<file path="src/rtl/tinyalu_driver_if.sv">
// Command/response port of the tinyalu driver, plus the driver-to-ALU pin bundle.
// Master drives the request side of each bundle; slave answers it.
interface tinyalu_driver_if;
    logic        cmd_valid;
    logic        cmd_ready;
    logic [2:0]  cmd_op;
    logic [7:0]  cmd_a;
    logic [7:0]  cmd_b;
    logic        rsp_valid;
    logic        rsp_ready;
    logic [15:0] rsp_result;
    logic [2:0]  rsp_op;
    logic        rsp_timeout;

    modport master (
        output cmd_valid, cmd_op, cmd_a, cmd_b, rsp_ready,
        input  cmd_ready, rsp_valid, rsp_result, rsp_op, rsp_timeout
    );
    modport slave (
        input  cmd_valid, cmd_op, cmd_a, cmd_b, rsp_ready,
        output cmd_ready, rsp_valid, rsp_result, rsp_op, rsp_timeout
    );
endinterface

interface tinyalu_if;
    logic [7:0]  alu_a;
    logic [7:0]  alu_b;
    logic [2:0]  alu_op;
    logic        alu_start;
    logic        alu_reset_n;
    logic        alu_done;
    logic [15:0] alu_result;

    modport master (
        output alu_a, alu_b, alu_op, alu_start, alu_reset_n,
        input  alu_done, alu_result
    );
    modport slave (
        input  alu_a, alu_b, alu_op, alu_start, alu_reset_n,
        output alu_done, alu_result
    );
endinterface

</file>
<file path="src/rtl/tinyalu_driver.sv">
// Purpose: initiator for the tinyalu start/done protocol; one command in flight, single-entry response.
// Latency: accept T, start T+1, response valid the cycle after done (or after timeout / reset pulse).
// Backpressure: cmd_ready only in IDLE; response held stable until rsp_ready.
module tinyalu_driver #(
    parameter int TIMEOUT    = 32,
    parameter int RST_CYCLES = 2
) (
    input  logic             clk,
    input  logic             reset,
    tinyalu_driver_if.slave  cmd,
    tinyalu_if.master        alu
);
    typedef enum logic [2:0] {IDLE, BUSY, NOP, RST, RESP} state_t;

    localparam int CMAX = (TIMEOUT > RST_CYCLES) ? TIMEOUT : RST_CYCLES;
    localparam int CW   = $clog2(CMAX + 1);
    localparam logic [CW-1:0] TO_LAST  = CW'(TIMEOUT - 1);
    localparam logic [CW-1:0] RST_LAST = CW'(RST_CYCLES - 1);
    localparam logic [2:0] OP_NOP = 3'b000;
    localparam logic [2:0] OP_RST = 3'b111;

    state_t        state, state_n;
    logic [CW-1:0] cnt;
    logic          accept, finish, fin_timeout, start_c;
    logic [15:0]   fin_result;
    logic [7:0]    a_q, b_q;
    logic [2:0]    op_q, rsp_op_q;
    logic [15:0]   rsp_result_q;
    logic          rsp_timeout_q;

    always_comb begin
        state_n     = state;
        accept      = 1'b0;
        finish      = 1'b0;
        fin_timeout = 1'b0;
        fin_result  = '0;
        start_c     = 1'b0;
        case (state)
            IDLE: begin
                if (cmd.cmd_valid) begin
                    accept = 1'b1;
                    if (cmd.cmd_op == OP_RST)      state_n = RST;
                    else if (cmd.cmd_op == OP_NOP) state_n = NOP;
                    else                           state_n = BUSY;
                end
            end
            BUSY: begin
                // start is masked by done so a one-cycle op never sees a second start
                start_c = ~alu.alu_done;
                if (alu.alu_done) begin
                    finish     = 1'b1;
                    fin_result = alu.alu_result;
                    state_n    = RESP;
                end else if (cnt == TO_LAST) begin
                    finish      = 1'b1;
                    fin_timeout = 1'b1;
                    state_n     = RESP;
                end
            end
            NOP: begin
                start_c = 1'b1;
                finish  = 1'b1;
                state_n = RESP;
            end
            RST: begin
                if (cnt == RST_LAST) begin
                    finish  = 1'b1;
                    state_n = RESP;
                end
            end
            RESP: begin
                if (cmd.rsp_ready) state_n = IDLE;
            end
            default: state_n = IDLE;
        endcase
    end

    always_ff @(posedge clk or posedge reset) begin
        if (reset) begin
            state         <= IDLE;
            cnt           <= '0;
            a_q           <= '0;
            b_q           <= '0;
            op_q          <= '0;
            rsp_result_q  <= '0;
            rsp_op_q      <= '0;
            rsp_timeout_q <= 1'b0;
        end else begin
            state <= state_n;
            if (accept) begin
                cnt  <= '0;
                a_q  <= cmd.cmd_a;
                b_q  <= cmd.cmd_b;
                op_q <= cmd.cmd_op;
            end else if (state == BUSY || state == RST) begin
                cnt <= cnt + CW'(1);
            end
            if (finish) begin
                rsp_result_q  <= fin_result;
                rsp_op_q      <= op_q;
                rsp_timeout_q <= fin_timeout;
            end
        end
    end

    assign cmd.cmd_ready   = (state == IDLE) && !reset;
    assign cmd.rsp_valid   = (state == RESP);
    assign cmd.rsp_result  = rsp_result_q;
    assign cmd.rsp_op      = rsp_op_q;
    assign cmd.rsp_timeout = rsp_timeout_q;
    assign alu.alu_a       = a_q;
    assign alu.alu_b       = b_q;
    assign alu.alu_op      = op_q;
    assign alu.alu_start   = start_c;
    assign alu.alu_reset_n = (state != RST);
endmodule
</file>
<file path="src/flat_wrapper.sv">
// flat-port wrapper written by rule: the top's interface ports become plain ports
module tinyalu_driver_flat 
#(
    parameter int TIMEOUT    = 32,
    parameter int RST_CYCLES = 2
)
  (clk, reset, cmd_cmd_valid, cmd_cmd_op, cmd_cmd_a, cmd_cmd_b, cmd_rsp_ready, cmd_cmd_ready, cmd_rsp_valid, cmd_rsp_result, cmd_rsp_op, cmd_rsp_timeout, alu_alu_a, alu_alu_b, alu_alu_op, alu_alu_start, alu_alu_reset_n, alu_alu_done, alu_alu_result);
  tinyalu_driver_if cmd_i ();
  tinyalu_if alu_i ();
  input  logic clk;
  input  logic reset;
  input wire logic [$bits(cmd_i.cmd_valid)-1:0] cmd_cmd_valid;
  input wire logic [$bits(cmd_i.cmd_op)-1:0] cmd_cmd_op;
  input wire logic [$bits(cmd_i.cmd_a)-1:0] cmd_cmd_a;
  input wire logic [$bits(cmd_i.cmd_b)-1:0] cmd_cmd_b;
  input wire logic [$bits(cmd_i.rsp_ready)-1:0] cmd_rsp_ready;
  output wire logic [$bits(cmd_i.cmd_ready)-1:0] cmd_cmd_ready;
  output wire logic [$bits(cmd_i.rsp_valid)-1:0] cmd_rsp_valid;
  output wire logic [$bits(cmd_i.rsp_result)-1:0] cmd_rsp_result;
  output wire logic [$bits(cmd_i.rsp_op)-1:0] cmd_rsp_op;
  output wire logic [$bits(cmd_i.rsp_timeout)-1:0] cmd_rsp_timeout;
  output wire logic [$bits(alu_i.alu_a)-1:0] alu_alu_a;
  output wire logic [$bits(alu_i.alu_b)-1:0] alu_alu_b;
  output wire logic [$bits(alu_i.alu_op)-1:0] alu_alu_op;
  output wire logic [$bits(alu_i.alu_start)-1:0] alu_alu_start;
  output wire logic [$bits(alu_i.alu_reset_n)-1:0] alu_alu_reset_n;
  input wire logic [$bits(alu_i.alu_done)-1:0] alu_alu_done;
  input wire logic [$bits(alu_i.alu_result)-1:0] alu_alu_result;
  assign cmd_i.cmd_valid = cmd_cmd_valid;
  assign cmd_i.cmd_op = cmd_cmd_op;
  assign cmd_i.cmd_a = cmd_cmd_a;
  assign cmd_i.cmd_b = cmd_cmd_b;
  assign cmd_i.rsp_ready = cmd_rsp_ready;
  assign cmd_cmd_ready = cmd_i.cmd_ready;
  assign cmd_rsp_valid = cmd_i.rsp_valid;
  assign cmd_rsp_result = cmd_i.rsp_result;
  assign cmd_rsp_op = cmd_i.rsp_op;
  assign cmd_rsp_timeout = cmd_i.rsp_timeout;
  assign alu_alu_a = alu_i.alu_a;
  assign alu_alu_b = alu_i.alu_b;
  assign alu_alu_op = alu_i.alu_op;
  assign alu_alu_start = alu_i.alu_start;
  assign alu_alu_reset_n = alu_i.alu_reset_n;
  assign alu_i.alu_done = alu_alu_done;
  assign alu_i.alu_result = alu_alu_result;
  tinyalu_driver #(.TIMEOUT(TIMEOUT), .RST_CYCLES(RST_CYCLES)) u_core (.clk(clk), .reset(reset), .cmd(cmd_i), .alu(alu_i));
endmodule
</file>
<file path="config.mk">
export PLATFORM = ihp-sg13g2
export DESIGN_NAME = tinyalu_driver_flat
export DESIGN_NICKNAME = d
export VERILOG_FILES = /design/src/rtl/tinyalu_driver_if.sv /design/src/rtl/tinyalu_driver.sv /design/src/flat_wrapper.sv
export SDC_FILE = /design/constraint.sdc
export NUM_CORES = 1
export LEC_CHECK = 0
export BUFFER_PORTS_ARGS = -buffer_cell sg13g2_buf_2
export CORE_ASPECT_RATIO = 1.25
export CORE_UTILIZATION = 54
export DETAILED_ROUTE_END_ITERATION = 8
export PLACE_DENSITY = 0.88
export SYNTH_ARGS = -nofsm -noshare
export SYNTH_HDL_FRONTEND = slang
export SYNTH_SLANG_ARGS = --single-unit
</file>
<file path="constraint.sdc">
create_clock -name clk -period 4.68 [get_ports clk]
set_input_delay 1.404 -clock clk [delete_from_list [all_inputs] [get_ports clk]]
set_output_delay 1.404 -clock clk [all_outputs]
set_load 0.03 [all_outputs]
</file>
==> results.py, run 1 <==
metrics = {
    "flow_run": {
        "drv_cap": 0,
    },
    "floorplan": {
        "num_rows": 24,
        "die_area_mm2": 0.01406,
        "core_area_mm2": 0.006706,
        "n_tap_cell": 0,
        "die_y_um": 128.3,
        "fp.dieW_um": 109.6,
        "ios": 83,
        "start_util": 0.5606,
    },
    "synth": {
        "synthCells": 168,
        "ys_ff_latch": 48,
        "syn_avg_cell_area_um2": 22.38,
        "synth.area.top_cells": "dfrbpq_1, mux2_1, a21o_1",
        "ys_warn_count": 1,
        "yosysSeqAreaShare": 0.6255,
        "synth.cell_area_mm2": 0.003759,
        "synth_top_cell_by_area": "dfrbpq_1",
        "synth.distinct_cells": 25,
        "synth_nets": 208,
        "yosysTopAreaCellShare": 0.6255,
    },
    "critical_path": {
        "critPathKind": "in2out",
        "cp-end-kind": "output pin",
        "crit_slowest_cell": "buf_2",
        "worst_path_largest_cell_delay_ns": 0.12,
        "cp.arrival_ns": 1.84,
        "start_kind": "input pin",
        "path_cells": "buf_2, nor2_1, a21oi_1, nor2_1, buf_2",
        "cp.required_ns": 3.28,
        "critical_path_peak_fanout": 2,
    },
    "finish": {
        "fillers": 303,
        "drive_above_1_share": 0.3633,
        "area_growth_pct": 23.79,
        "fin_nets": 309,
        "antennaDiodeCount": 0,
        "utilization": 0.6940,
    },
    "drt": {
        "via_per_inst": 5.625,
        "drc": 0,
        "drt-initial-drc-count": 93,
        "wire_per_inst_um": 26.84,
        "wl_metal3_mm": 3.042,
        "routed_wl_mm": 7.165,
        "wl_metal2_mm": 3.993,
        "ant_nets": 0,
        "wl_metal4_um": 128,
        "first_pass_iters": 4,
        "dr_total_vias": 1502,
    },
    "placed_design": {
        "hpwlAfterDp_mm": 5.915,
        "portBuffers": 82,
        "dp_slack_ns": 1.434,
        "place_congestion": 0.5844,
    },
    "clock_tree": {
        "cts_setup_buffers": 0,
        "ctsHtreeMaxLevel": 3,
        "cts_hold_buf": 0,
        "cts_resized": 0,
        "path_clk_slew_ns": 0.04,
        "clock-sinks": 48,
        "clk_latency_ns": 0.22,
        "root_buffer": "buf_4",
        "cts_tree": "done",
        "cts_made_buffers": 9,
        "clock_path_buffers": 2,
    },
    "timing": {
        "timing.final.crit_share": 0.6940,
        "finalCriticalPeriod_ns": 3.248,
        "worst_pin_slew_ns": 0.3520,
        "drv_fanout": 0,
        "fin_skew_ns": 0.002544,
        "slew_viol_final": 0,
        "tns_ns": 0,
        "setup_slack_ns": 1.432,
        "fmaxAchievable_ghz": 0.3079,
        "max_slew_margin": 0.8596,
        "rsz0062_at_grt": "false",
        "timing_hold_violations_final": 0,
        "finalSetupViolCount": 0,
    },
    "status": {
        "status": "finished clean",
    },
    "global_routing": {
        "antenna_found_initial": 0,
        "grt_pass1_wl_mm": 10.86,
        "gr-total-overflow": 0,
        "grt_usage": 0.07206,
        "grt_pass1_vias": 1662,
        "grt_max_degree": 9,
    },
    "pwr": {
        "worst_ir_drop_vdd_v": 0.002514,
        "p_total_mw": 1.517,
        "p_per_area_mw_per_mm2": 326.1,
        "p_leak_nw": 160.8,
    },
    "hold_path": {
        "hold_class": "reg2reg",
    },
}
kinds of logic (layout without fill, tap and decap cells):
kind of cell    Yosys count  after routing  synth area share
simple gates             52             52            0.1269
flops                    48             48            0.6255
compound gates           28             28           0.08445
mux                      24             24            0.1168
buf+inv                  12            111           0.03089
xor+xnor                  4              4           0.01544
cell usage after synthesis:
library cell,count
dfrbpq_1,48
mux2_1,22
and2_1,19
a21o_1,17
o21ai_1,8
nand2_1,6
inv_1,5
nand2b_1,5
nand3_1,5
nor2_1,5
buf_2,4
nor2b_1,3
nor3_1,3
xor2_1,3
a21oi_1,2
buf_4,2
mux2_2,2
nor3_2,2
a22oi_1,1
buf_8,1
nand2_2,1
nand4_1,1
or2_1,1
or4_2,1
xnor2_1,1
power breakdown:
part	total [mW]	switching, mW	internal [mW]
logic	0.511	0.287	0.224
clock network	0.150	0.0795	0.0706
registers	0.856	0.0665	0.789
total	1.52	0.433	1.08
critical path: cells and delay by family:
family	cells	cell delay, ns
buf+inv	2	0.18
compound gates	1	0.09
simple gates	2	0.16
worst paths after layout:
kind	from	endpoint	slack [ns]	depth (start not counted)
worst max-delay path	alu_alu_done	alu_alu_start	1.43	5
worst min-delay path	u_core.cmd.rsp_result[7]	u_core.cmd.rsp_result[7]	0.31	1
worst max register to register	u_core.cnt[2]	u_core.cmd.rsp_result[11]	3.16	6
worst min register to register	u_core.cmd.rsp_result[7]	u_core.cmd.rsp_result[7]	0.31	1
max in group asynchronous	reset	u_core.cnt[1]	2.67	4
min in group asynchronous	reset	u_core.cmd.rsp_result[13]	1.51	2
layout by cell type (no fill, tap or decap), drive strengths merged:
cell | netlist | layout
a21oi | 2 | 2
nand3 | 5 | 5
nand2b | 5 | 5
and2 | 19 | 19
xor2 | 3 | 3
nor3 | 5 | 5
dfrbpq | 48 | 48
nand4 | 1 | 1
nor2 | 5 | 5
inv | 5 | 5
a22oi | 1 | 1
mux2 | 24 | 24
buf | 7 | 106
a21o | 17 | 17
nor2b | 3 | 3
o21ai | 8 | 8
or4 | 1 | 1
or2 | 1 | 1
nand2 | 7 | 7
xnor2 | 1 | 1
sequential cells by signal, indices dropped and copies added (netlist names):
signal                  flops
u_core.cmd.rsp_timeout      1
u_core.alu.alu_op           3
u_core.alu.alu_b            8
u_core.cmd.rsp_result      16
u_core.cnt                  6
u_core.cmd.rsp_op           3
u_core.state                3
u_core.alu.alu_a            8
layer usage:
metal,GRT usage,part of all wire,up-vias
Metal1,-,-,811
Metal2,0.1900,0.56,667
Metal3,0.1105,0.42,24
Metal4,0,0.018,0
Metal5,0,0,-
layout make-up:
| type | count | area, um2 | area share |
|---|---|---|---|
| clock buffers | 9 | 130.6 | 0.02807 |
| inverters | 5 | 27.22 | 0.005848 |
| multi-input cells | 108 | 1292 | 0.2776 |
| flip-flops and latches | 48 | 2351 | 0.5053 |
| repair buffers | 97 | 852.8 | 0.1832 |
through the flow:
stage                     hold slack [ns]  instances  cell area (um2)
after global routing               0.3204        267             4654
after floorplan                    0.2962        168             3759
after detailed placement           0.3007        258             4523
after global placement             0.2974        258             4523
final                              0.3100        267             4654
after CTS                          0.3126        267             4654
Power figures use the tool's default switching activity.
==> run 2, diff against run 1 <==
Settings changed: CORE_UTILIZATION 54 to 50, PLACE_DENSITY 0.88 to 0.82.
Clock period 4.68 ns to 3.22 ns, I/O delays scaled along.
==> run 2 against run 1 <==
  * First-iteration DRC count down 29%
  * Total power up 45%
  * Flip-flop and latch count unchanged
  * Core utilization shrank 5.8 points
  * Highest routed layer unchanged
  * Critical path type unchanged
  * Via count decreased by 3.1%
==> results.py, run 2 (synthesis gave the netlist of run 1 again) <==
metrics = {
    "placed_design": {
        "portBuffers": 82,
        "hpwlAfterDp_mm": 5.721,
        "place_congestion": 0.5346,
    },
    "finish": {
        "antennaDiodeCount": 0,
        "final_cell_mix": "buf_2, dfrbpq_1, mux2_1",
        "final_common_cell": "buf_2",
        "largest_reg_flops": 16,
        "fillers": 364,
        "seqCellArea_mm2": 0.002351,
        "drive_above_1_share": 0.3647,
        "fin_nets": 308,
        "area_growth_pct": 23.60,
        "multi_input_area_mm2": 0.001292,
    },
    "timing": {
        "tns_ns": 0,
        "fmaxAchievable_ghz": 0.4179,
        "timing.final.crit_share": 0.7432,
        "drv_fanout": 0,
        "finalCriticalPeriod_ns": 2.393,
        "max_slew_margin": 0.8684,
        "timing_hold_violations_final": 0,
        "slew_viol_final": 0,
        "worst_pin_slew_ns": 0.3301,
        "rsz0062_at_grt": "false",
        "fin_skew_ns": 0.007092,
        "finalSetupViolCount": 0,
    },
    "drt": {
        "drt-initial-drc-count": 66,
        "drc": 0,
        "wire_per_inst_um": 26.35,
        "dr_total_vias": 1456,
        "via_per_inst": 5.474,
        "ant_nets": 0,
        "routed_wl_mm": 7.009,
        "first_pass_iters": 4,
    },
    "critical_path": {
        "crit_buf_inv": 3,
        "start_kind": "input pin",
        "cp.arrival_ns": 1.43,
        "worst_path_dominant_cell_family": "buffers and inverters",
        "cp.required_ns": 2.25,
        "critPathKind": "in2out",
        "path_common_cell": "buf_2",
        "critical_path_peak_fanout": 8,
        "cp-end-kind": "output pin",
        "worst_path_largest_cell_delay_ns": 0.16,
        "path_cells": "buf_2, inv_1, and2_1, buf_2",
        "crit_slowest_cell": "inv_1",
    },
    "clock_tree": {
        "clk_latency_ns": 0.23,
        "clock-sinks": 48,
        "cts_tree": "done",
        "path_clk_slew_ns": 0.04,
        "ctsHtreeMaxLevel": 3,
        "clock_path_buffers": 2,
        "cts_setup_buffers": 0,
        "cts_hold_buf": 0,
        "cts_made_buffers": 9,
        "root_buffer": "buf_4",
        "cts_resized": 0,
    },
    "flow_run": {
        "drv_cap": 0,
    },
    "global_routing": {
        "use_metal2": 0.1809,
        "antenna_found_initial": 0,
        "grt_pass1_vias": 1664,
        "grt_max_degree": 9,
        "busiest_layer": "Metal2",
        "use_metal4": 0,
        "use_metal3": 0.1029,
        "grt_pass1_wl_mm": 11.18,
        "grt_usage": 0.06892,
        "gr-total-overflow": 0,
    },
    "floorplan": {
        "ios": 83,
        "n_tap_cell": 0,
        "fp.dieW_um": 112.6,
        "core_area_mm2": 0.007303,
        "die_area_mm2": 0.01485,
        "die_y_um": 131.9,
        "start_util": 0.5148,
        "num_rows": 25,
    },
    "pwr": {
        "p_leak_nw": 196.7,
        "worst_ir_drop_vdd_v": 0.003396,
        "p_per_area_mw_per_mm2": 474.0,
        "p_total_mw": 2.202,
    },
    "status": {
        "status": "finished clean",
    },
    "hold_path": {
        "hold_class": "reg2reg",
    },
}
[run 2: stage by stage]
step / cells / cell area [um2] / util / hold slack (ns) / setup slack (ns)
4_1_cts: 266 / 4647 / 0.6363 / 0.3133 / 0.8107
6_report: 266 / 4647 / 0.6363 / 0.3110 / 0.8270
3_5_place_dp: 257 / 4516 / 0.6184 / 0.3016 / 0.8122
2_1_floorplan: 168 / 3759 / - / 0.2962 / 0.2680
3_3_place_gp: 257 / 4516 / 0.6184 / 0.2983 / 0.8243
5_1_grt: 266 / 4647 / 0.6363 / 0.3193 / 0.7836
[run 2: routing by layer]
metal / routed length (um) / share of wire
Metal3: 2788 / 0.40
Metal5: 0 / 0
Metal4: 58 / 0.0083
Metal2: 4162 / 0.59
[run 2: worst paths after layout]
| path | startpoint | to | slack (ns) | cells past startpoint |
|---|---|---|---|---|
| worst max-delay path | reset | cmd_cmd_ready | 0.83 | 4 |
| worst min-delay path | u_core.cmd.rsp_result[8] | u_core.cmd.rsp_result[8] | 0.31 | 1 |
| worst max register to register | u_core.cnt[1] | u_core.cmd.rsp_op[1] | 1.87 | 5 |
| worst min register to register | u_core.cmd.rsp_result[8] | u_core.cmd.rsp_result[8] | 0.31 | 1 |
| max in group asynchronous | reset | u_core.cmd.rsp_result[12] | 1.59 | 4 |
| min in group asynchronous | reset | u_core.cmd.rsp_timeout | 1.10 | 2 |
[run 2: area by class of cell]
| cell class | instances | area share |
|---|---|---|
| clock buffer | 9 | 0.02811 |
| inverter | 5 | 0.005857 |
| timing repair buffer | 96 | 0.1820 |
| multi-input combinational | 108 | 0.2780 |
| sequential | 48 | 0.5061 |
[run 2: power breakdown]
part	total, mW	internal [mW]	switching [mW]
clock	0.221	0.103	0.118
combinational	0.736	0.324	0.412
sequential	1.25	1.15	0.0984
total	2.20	1.57	0.628
